File: config.mk
export PLATFORM = asap7
export DESIGN_NAME = fdiv_result_collector
export DESIGN_NICKNAME = d
export VERILOG_FILES = /design/src/rtl/fpu_pkg.sv /design/src/rtl/sync_fifo.sv /design/src/rtl/fdiv_result_collector.sv
export SDC_FILE = /design/constraint.sdc
export NUM_CORES = 1
export LEC_CHECK = 0
export ABC_AREA = 1
export BUFFER_PORTS_ARGS = -buffer_cell BUFx3_ASAP7_75t_R
export CAP_MARGIN = 10
export CORE_ASPECT_RATIO = 0.6
export CORE_MARGIN = 2.5
export CORE_UTILIZATION = 60
export CORNER = BC
export CTS_BUF_LIST = BUFx8_ASAP7_75t_R
export DETAILED_ROUTE_END_ITERATION = 8
export GPL_TIMING_DRIVEN = 0
export HOLD_SLACK_MARGIN = 8.0
export PLACE_DENSITY = 0.8
export SLEW_MARGIN = 20
export SYNTH_ARGS = -nofsm -noshare
export SYNTH_HDL_FRONTEND = slang
export SYNTH_SLANG_ARGS = --single-unit
File: constraint.sdc
# times in ps, capacitances in fF
create_clock -name clk -period 680 [get_ports clk]
set_clock_uncertainty 10 [all_clocks]
set_input_delay 68 -clock clk [delete_from_list [all_inputs] [get_ports clk]]
set_output_delay 68 -clock clk [all_outputs]
set_load 3 [all_outputs]
File: src/rtl/fpu_pkg.sv
// rtl/fpu_pkg.sv - shared FPU types and constants
package fpu_pkg;

  localparam logic [31:0] CANON_NAN = 32'h7FC00000;
  localparam int          WB_TAG_W  = 6;

  typedef logic [31:0] fp32_t;

  typedef struct packed {
    logic [WB_TAG_W-1:0] tag;
    fp32_t               data;
  } wb_pkt_t;

endpackage

File: src/rtl/sync_fifo.sv
// rtl/sync_fifo.sv - register-based synchronous FIFO with wrap-bit pointers
module sync_fifo #(
  parameter int WIDTH = 8,
  parameter int DEPTH = 8
) (
  input  logic             clk,
  input  logic             rst_n,
  input  logic             push,
  input  logic [WIDTH-1:0] din,
  input  logic             pop,
  output logic             full,
  output logic             empty,
  output logic [WIDTH-1:0] head
);

  localparam int AW = $clog2(DEPTH);

  logic [AW:0]      r_wr_ptr;
  logic [AW:0]      r_rd_ptr;
  logic [WIDTH-1:0] r_mem [DEPTH];

  // Extra MSB tells full from empty when the index bits match.
  assign empty = (r_wr_ptr == r_rd_ptr);
  assign full  = (r_wr_ptr[AW] != r_rd_ptr[AW]) &&
                 (r_wr_ptr[AW-1:0] == r_rd_ptr[AW-1:0]);
  assign head  = r_mem[r_rd_ptr[AW-1:0]];

  always_ff @(posedge clk or negedge rst_n) begin
    if (!rst_n) begin
      r_wr_ptr <= '0;
      r_rd_ptr <= '0;
      for (int i = 0; i < DEPTH; i++) begin
        r_mem[i] <= '0;
      end
    end else begin
      if (push) begin
        r_mem[r_wr_ptr[AW-1:0]] <= din;
        r_wr_ptr                <= r_wr_ptr + (AW+1)'(1);
      end
      if (pop) begin
        r_rd_ptr <= r_rd_ptr + (AW+1)'(1);
      end
    end
  end

endmodule

File: src/rtl/fdiv_result_collector.sv
// rtl/fdiv_result_collector.sv - credit-gated issue, tag pairing and result buffering for fdiv
module fdiv_result_collector
  import fpu_pkg::*;
#(
  parameter int DEPTH = 8,
  parameter int TAG_W = 6
) (
  input  logic                     clk,
  input  logic                     rst_n,
  input  logic                     issue_valid,
  input  logic [TAG_W-1:0]         issue_tag,
  output logic                     issue_ready,
  output logic                     fu_in_valid,
  input  logic                     fu_out_valid,
  input  logic [31:0]              fu_result,
  output logic                     wb_valid,
  output logic [TAG_W-1:0]         wb_tag,
  output logic [31:0]              wb_data,
  input  logic                     wb_ready,
  output logic [$clog2(DEPTH):0]   occupancy,
  output logic                     err_orphan
);

  localparam int OCC_W = $clog2(DEPTH) + 1;

  typedef struct packed {
    logic [TAG_W-1:0] tag;
    fp32_t            data;
  } res_pkt_t;

  logic [OCC_W-1:0] r_occ;
  logic             r_orphan;

  logic             w_issue_fire;
  logic             w_complete;
  logic             w_wb_fire;
  logic             w_tag_full;
  logic             w_tag_empty;
  logic             w_res_full;
  logic             w_res_empty;
  logic [TAG_W-1:0] w_tag_head;
  res_pkt_t         w_res_push;
  res_pkt_t         w_res_head;

  // One credit covers a slot in both FIFOs, so ready depends on the counter alone.
  assign issue_ready  = (r_occ < OCC_W'(DEPTH));
  assign fu_in_valid  = issue_valid & issue_ready;
  assign w_issue_fire = fu_in_valid & ~w_tag_full;
  assign w_complete   = fu_out_valid & ~w_tag_empty & ~w_res_full;
  assign wb_valid     = ~w_res_empty;
  assign w_wb_fire    = wb_valid & wb_ready;

  assign w_res_push.tag  = w_tag_head;
  assign w_res_push.data = fu_result;
  assign wb_tag          = w_res_head.tag;
  assign wb_data         = w_res_head.data;
  assign occupancy       = r_occ;
  assign err_orphan      = r_orphan;

  sync_fifo #(.WIDTH(TAG_W), .DEPTH(DEPTH)) u_tag_fifo (
    .clk   (clk),
    .rst_n (rst_n),
    .push  (w_issue_fire),
    .din   (issue_tag),
    .pop   (w_complete),
    .full  (w_tag_full),
    .empty (w_tag_empty),
    .head  (w_tag_head)
  );

  sync_fifo #(.WIDTH(TAG_W+32), .DEPTH(DEPTH)) u_res_fifo (
    .clk   (clk),
    .rst_n (rst_n),
    .push  (w_complete),
    .din   (w_res_push),
    .pop   (w_wb_fire),
    .full  (w_res_full),
    .empty (w_res_empty),
    .head  (w_res_head)
  );

  always_ff @(posedge clk or negedge rst_n) begin
    if (!rst_n) begin
      r_occ    <= '0;
      r_orphan <= 1'b0;
    end else begin
      case ({w_issue_fire, w_wb_fire})
        2'b10:   r_occ <= r_occ + OCC_W'(1);
        2'b01:   r_occ <= r_occ - OCC_W'(1);
        default: r_occ <= r_occ;
      endcase
      // A completion seen with no pending tag is dropped and latched as an error.
      if (fu_out_valid && w_tag_empty) begin
        r_orphan <= 1'b1;
      end
    end
  end

endmodule

==> results.yml, run 1 <==
run_status:
  outcome: "finished clean"
pwr:
  pwr-share-seq: 0.268
  intPower_w: 0.00287
  leakagePower_nw: 175
  switching_share: 0.491
  pwr-share-clk: 0.115
  pwr-share-comb: 0.617
  vdd_drop_max_v: 0.00852
  power_switching_w: 0.00277
  powerDensity_nw_per_um2: 14900
  power_w: 0.00564
yosys:
  synth_area_leaders: "DFFASRHQNx1 (41%), NAND3x1 (13%), OAI21x1 (11%), NAND2x1 (9.0%), INVx1 (4.7%)"
  seq_area_frac_synth: 0.415
  synth_area_um2: 341
  ys_warn_count: 1
  synth_seq_cells: 373
  synth_top_cell_by_area: "DFFASRHQNx1"
  avgSynthCellArea_um2: 0.142
  synth_top_area_frac: 0.415
  synth_ff_type: "DFFASRHQNx1"
  synthArstFlopShare: 1.00
  syn_inst: 2402
  synth_cell_type_count: 29
clocking:
  cts_root_buf: "BUFx8"
  cts_sinks: 373
  cts_buffers: 41
  cts.clk_slew.worst_paths_ps: 12
  post_cts_resized: 0
  postCtsSetupBuffers: 0
  h-tree-depth: 2
  cts_buffer_depth: 3
  cts_tree: "built"
  clkLatencyLatePin_ps: 66
die:
  rows: 67
  die-area_um2: 839
  fp.dieW_um: 35.8
  initial_utilization: 0.613
  num_io_pins: 89
  coreArea_um2: 556
  die_y_um: 23.5
grt:
  overflow: 0
  track_usage: 0.131
  grt_start_max_net_pins: 111
  grt_pass1_wl_mm: 13.5
  grt_pass1_vias: 21500
place:
  port_buffers: 56
  dp_hpwl_mm: 6.76
  place_congestion: 0.626
  place_inst: 3001
  post_dp_cell_area_um2: 368
worst_setup_path:
  cp-endpoint: "wb_data[6]"
  startpoint: "u_res_fifo.r_rd_ptr[1]$_DFFE_PN0P_"
  end_kind: "output port"
  reg2reg_from: "u_res_fifo.r_rd_ptr[2]$_DFFE_PN0P_"
  critPathRequiredTime_ps: 602
  arrival_ps: 311
  worstSetupPathType: "reg2out"
  r2r_end: "u_res_fifo.r_mem[212]$_DFFE_PN0P_"
  r2r_slack_ps: 367
  start_kind: "register"
  cp_max_fo: 10
  reg2regPathDepth: 10
route:
  postRouteAntennaNets: 0
  finalWirelength_mm: 9.40
  route.detailed.drc: 0
  viasPerCell: 8.17
  first_iter_violations: 710
  drtPass1Iterations: 4
  wl_m3_mm: 4.07
  wl_m2_mm: 2.91
  m4WireLength_mm: 2.18
  routed-via-count: 25111
  wl_per_cell_um: 3.06
timing:
  finalCritPeriodShare: 0.572
  finalSetupTns_ps: 0
  final-hold-violation-count: 0
  setup_viol: 0
  period_minus_slack_ps: 389
  tightestPinTransition_ps: 271
  rsz0062_at_grt: "false"
  maxSlewViolCount: 0
  max_freq_mhz: 2570
  maxSlewHeadroom: 0.152
cells_and_area:
  nNetsFinal: 2926
  drive_gt1_frac: 0.187
  antenna_cells: 0
  final_cells: 3075
  area_delta_synth_final_pct: 11.0
  fin_area_um2: 378
  fillerInstances: 2776
hold_path:
  min_path_type: "in2async"
run:
  cap_violations: 0
worst min path at each step:
| stage | start | to | slack [ps] | cells past startpoint |
|---|---|---|---|---|
| finish | rst_n | u_res_fifo.r_mem[179]$_DFFE_PN0P_ | 12 | 2 |
| global route | rst_n | u_res_fifo.r_mem[179]$_DFFE_PN0P_ | 13 | 2 |
| floorplan | u_res_fifo.r_mem[2]$_DFFE_PN0P_ | u_res_fifo.r_mem[2]$_DFFE_PN0P_ | 27 | 1 |
| global placement | u_res_fifo.r_mem[26]$_DFFE_PN0P_ | u_res_fifo.r_mem[26]$_DFFE_PN0P_ | 28 | 1 |
| detailed placement | u_res_fifo.r_mem[26]$_DFFE_PN0P_ | u_res_fifo.r_mem[26]$_DFFE_PN0P_ | 29 | 1 |
| CTS | rst_n | u_res_fifo.r_mem[183]$_DFFE_PN0P_ | 9 | 2 |
synth_stat cells, types with 6 or more instances:
cell / number
DFFASRHQNx1: 373
INVx1: 368
NAND2x1: 351
OAI21x1: 329
NAND3x1: 271
BUFx2: 177
OA21x2: 131
AO21x1: 83
NOR2x1: 79
AO221x1: 51
AOI21x1: 43
BUFx3: 34
OA211x2: 19
OA22x2: 19
XOR2x2: 14
AOI22x1: 13
BUFx4f: 9
AO22x1: 8
XNOR2x2: 7
AND2x2: 6
AND3x1: 6
cells by family after synthesis:
logic type	after synthesis	share of synthesized area
XOR/XNOR	21	0.00988
adder cells (fa/ha/maj)	1	0.000599
AND/OR/NAND/NOR	717	0.244
buffers and inverters	593	0.0981
other	1	0.000128
flip-flops	373	0.415
AO/OA/AOI/OAI	696	0.233
final cells by class:
cell class              instances  area (µm²)  share of cell area
plain buffers                 222        17.2              0.0453
clock buffers                  52        9.10              0.0240
tie cells                     373        16.3              0.0431
inverters                     371        16.3              0.0430
well taps                     168        4.90              0.0129
repair buffers                 65        6.56              0.0173
multi-input cells            1435         166               0.439
clock inverters                16       0.802             0.00212
flip-flops and latches        373         141               0.374
worst max-delay path, stage by stage, from the launching register on:
cell,delay [ps]
DFFASRHQNx1,54
BUFx2,33
NOR2x1,19
BUFx2,28
BUFx2,33
AO221x1,30
OA22x2,21
BUFx3,16
power groups by stage:
stage | Combinational, W | Clock [W] | Sequential [W]
after global routing | 0.00358 | 0.000676 | 0.00153
after CTS | 0.00343 | 0.000649 | 0.00151
final | 0.00348 | 0.000651 | 0.00151
after floorplan | 0.00274 | 0 | 0.00150
after detailed placement | 0.00342 | 0 | 0.00153
after global placement | 0.00338 | 0 | 0.00153
stage by stage:
step	utilization	hold WS, ps	setup WS [ps]
finish	0.681	12.2	291
global route	0.681	13.0	283
CTS	0.681	9.06	293
detailed placement	0.662	28.9	364
global placement	0.660	28.5	222
floorplan	-	27.2	420
state kept, by name (all words and copies together), names as in the netlist:
register	count
err_orphan	1
u_res_fifo.r_rd_ptr	4
u_res_fifo.r_wr_ptr	4
u_tag_fifo.r_wr_ptr	4
u_tag_fifo.r_rd_ptr	4
u_res_fifo.r_mem	304
occupancy	4
u_tag_fifo.r_mem	48
layer usage:
| metal | GRT usage | share of wire | up-vias |
|---|---|---|---|
| M7 | 0 | 0.00021 | - |
| M6 | 0 | 0.0017 | 2 |
| M5 | 0.0186 | 0.023 | 10 |
| M4 | 0.0700 | 0.23 | 245 |
| M3 | 0.235 | 0.43 | 2760 |
| M2 | 0.324 | 0.31 | 13739 |
| M1 | - | - | 8355 |
cell usage in the layout, fill, tap and decap left out, drive strengths merged, types with 8 or more instances in the layout:
master / synthesis / layout
NAND2: 351 / 351
XOR2: 14 / 14
AO21: 83 / 83
OAI21: 329 / 329
OA211: 19 / 19
OA21: 131 / 131
OA22: 19 / 19
NOR2: 80 / 80
AOI22: 13 / 13
INV: 371 / 387
TIEHI: 1 / 373
DFFASRHQN: 373 / 373
AO22: 8 / 8
AOI21: 43 / 43
AO221: 51 / 51
NAND3: 271 / 271
BUF: 222 / 339
what timing repair did:
action / in CTS / in global routing
hold buffers: 6 / 0
setup endpoints to repair: 0 / 0
hold endpoints to repair: 57 / 0
No activity file was read; power rests on OpenSTA's default activity.
==> inputs of run 2 (changes only) <==
ABC_AREA = 0   (was 1)
CORE_UTILIZATION = 57   (was 60)
clock period = 350 ps   (was 680 ps; I/O delays follow)
==> run 2 against run 1 <==
Net effect: hold slack got worse by 2.7 ps; sequential power up 120%; first-iteration DRC count is 5.8% lower; synthesized cell count shrank 19%; area after synthesis decreased by 16%; routed wire length shrank 20%; register-to-register slack worse by 290 ps; setup slack worse by 280 ps; cell count shrank 8.7%; non-clock buffer count increased by 123; critical endpoint is now wb_data[17]; largest cell class is now sequential cells; largest power group unchanged.
==> results.yml, run 2 <==
run_status:
  outcome: "finished clean"
worst_setup_path:
  start_kind: "register"
  arrival_ps: 296
  critPathBufInv: 4
  worstSetupPathType: "reg2out"
  critPathTopFamily: "buffers and inverters"
  critPathMaxStageDelay_ps: 47
  path_cells: "BUFx2 > BUFx2 > BUFx2 > NAND2x1 > OA211x2 > AO21x1 > OA21x2 > BUFx3"
  cp_max_fo: 10
  cp_slowest_cell: "DFFASRHQNx1"
  cpMostUsedCell: "BUFx2"
  end_kind: "output port"
  critPathRequiredTime_ps: 305
route:
  first_iter_violations: 669
  viasPerCell: 7.79
  postRouteAntennaNets: 0
  finalWirelength_mm: 7.49
  drtPass1Iterations: 4
  wl_per_cell_um: 2.67
  route.detailed.drc: 0
  routed-via-count: 21884
grt:
  overflow: 0
  grt_pass1_wl_mm: 11.2
  grt_pass1_vias: 19376
  track_usage: 0.115
  grt_start_max_net_pins: 117
yosys:
  synth_ff_type: "DFFASRHQNx1"
  synth_top_cell_by_area: "DFFASRHQNx1"
  synth_cell_type_count: 31
  syn_inst: 1955
  yosysMostFrequentCell: "NAND2x1"
  synth_area_leaders: "DFFASRHQNx1 (49%), NAND2x1 (14%), OA21x2 (14%), OA211x2 (5.4%), INVx1 (2.3%)"
  synthArstFlopShare: 1.00
  synth_common_cells: "NAND2x1 (476), OA21x2 (386), DFFASRHQNx1 (373), INVx1 (150), OA211x2 (134)"
  synth_seq_cells: 373
  synth_area_um2: 288
  avgSynthCellArea_um2: 0.147
  synth_top_area_frac: 0.491
  ys_warn_count: 1
  seq_area_frac_synth: 0.491
run:
  cap_violations: 0
die:
  initial_utilization: 0.585
  coreArea_um2: 492
  die-area_um2: 762
  die_y_um: 22.4
  fp.dieW_um: 34.0
  num_io_pins: 89
  rows: 63
clocking:
  postCtsSetupBuffers: 0
  cts_sinks: 373
  cts_buffers: 40
  clkLatencyLatePin_ps: 66
  h-tree-depth: 2
  cts_buffer_depth: 3
  cts_tree: "built"
  cts_root_buf: "BUFx8"
  cts.clk_slew.worst_paths_ps: 13
cells_and_area:
  final_cell_mix: "NAND2x1 (476), OA21x2 (386), DFFASRHQNx1 (373), TIEHIx1 (373), BUFx2 (246)"
  nNetsFinal: 2668
  fin_util: 0.691
  layout_commonest_cell: "NAND2x1"
  largestRegisters: "u_res_fifo.r_mem x304, u_tag_fifo.r_mem x48"
  top_register: "u_res_fifo.r_mem"
  antenna_cells: 0
  drive_gt1_frac: 0.398
  final_cells: 2809
  largest_reg_flops: 304
  fin_area_um2: 340
  fillerInstances: 2422
  area_delta_synth_final_pct: 18.1
pwr:
  powerDensity_nw_per_um2: 30100
  leakagePower_nw: 185
  vdd_drop_max_v: 0.0124
place:
  place_inst: 2576
  place_congestion: 0.586
  post_dp_cell_area_um2: 318
  dp_hpwl_mm: 5.19
  port_buffers: 88
timing:
  finalSetupTns_ps: 0
  tightestPinTransition_ps: 261
  period_minus_slack_ps: 341
  final-hold-violation-count: 0
  whs_ps: 9.49
  setup_viol: 0
  maxSlewViolCount: 0
  max_freq_mhz: 2930
  rsz0062_at_grt: "false"
  finalCritPeriodShare: 0.975
  maxSlewHeadroom: 0.184
hold_path:
  min_path_type: "in2async"
## run 2: cell count changes after synthesis, sizes merged, moves of 19 or more
cell	previous run	this run
OR2	0	44
AOI21	43	3
BUF	222	155
OA21	131	386
OR3	0	52
INV	371	152
OAI21	329	46
NAND2	351	476
OA22	19	0
AO221	51	0
OA211	19	134
AO21	83	57
NAND3	271	0
NOR2	80	15
## run 2: cell type report
type                    instances  area (µm²)  share of cell area
multi-input cells            1274         125               0.369
plain buffers                 154        14.4              0.0425
clock buffers                  48        8.40              0.0247
clock inverters                21        1.01             0.00296
inverters                     152        6.72              0.0198
well taps                     158        4.61              0.0136
repair buffers                256        21.8              0.0640
tie cells                     373        16.3              0.0480
flip-flops and latches        373         141               0.416
## run 2: logic make-up (layout without fill, tap and decap cells)
kind of cell    Yosys count  in the layout  share of synthesized area
compound gates          627            627                      0.229
simple gates            618            618                      0.190
flops                   373            373                      0.491
buf+inv                 307            631                     0.0735
xor+xnor                 28             28                     0.0160
fa+ha+maj                 1              1                   0.000709
other cells               1            373                   0.000152
## run 2: routing by layer
metal | routed length (µm) | vias to the layer above | share of wire | track usage
M1 | - | 7415 | - | -
M2 | 2500 | 11979 | 0.33 | 0.296
M3 | 3260 | 2295 | 0.44 | 0.206
M4 | 1570 | 191 | 0.21 | 0.0499
M5 | 151 | 4 | 0.020 | 0.0157
M6 | 4 | 0 | 0.00053 | 0
M7 | 0 | - | 0 | 0
## run 2: worst min-delay path: cells and delay by family
family,cells,cell delay (ps)
buffers and inverters,5,67
## run 2: where the power goes
| group | switching, W | internal [W] | leakage (nW) | total, W |
|---|---|---|---|---|
| registers | 0.000609 | 0.00278 | 46.4 | 0.00339 |
| logic | 0.00265 | 0.00300 | 131 | 0.00565 |
| clock network | 0.000571 | 0.000632 | 7.75 | 0.00120 |
## run 2: timing repair
item | 4_1_cts | 5_1_grt
hold buffers | 163 | 0
gates resized for setup | 1 | 4
hold endpoints to repair | 470 | 0
setup endpoints to repair | 19 | 28
## run 2: worst paths after layout
| path | depth (start not counted) | slack, ps | endpoint | startpoint |
|---|---|---|---|---|
| worst max-delay path | 8 | 9 | wb_data[17] | u_res_fifo.r_rd_ptr[1]$_DFFE_PN0P_ |
| worst min-delay path | 5 | 9 | u_res_fifo.r_mem[148]$_DFFE_PN0P_ | rst_n |
| worst max register to register | 10 | 76 | u_res_fifo.r_mem[66]$_DFFE_PN0P_ | u_tag_fifo.r_rd_ptr[2]$_DFFE_PN0P_ |
| worst min register to register | 1 | 35 | occupancy[1]$_DFFE_PN0P_ | occupancy[1]$_DFFE_PN0P_ |
| max in group asynchronous | 7 | 114 | u_res_fifo.r_mem[8]$_DFFE_PN0P_ | rst_n |
| min in group clk | 5 | 18 | u_res_fifo.r_rd_ptr[1]$_DFFE_PN0P_ | wb_ready |
## run 2: per-stage QoR
stage	power, W	setup slack (ps)
floorplan	0.00781	100
global placement	0.00880	-59.1
detailed placement	0.00885	60.8
CTS	0.0102	1.05
global route	0.0105	0.623
finish	0.0102	8.85
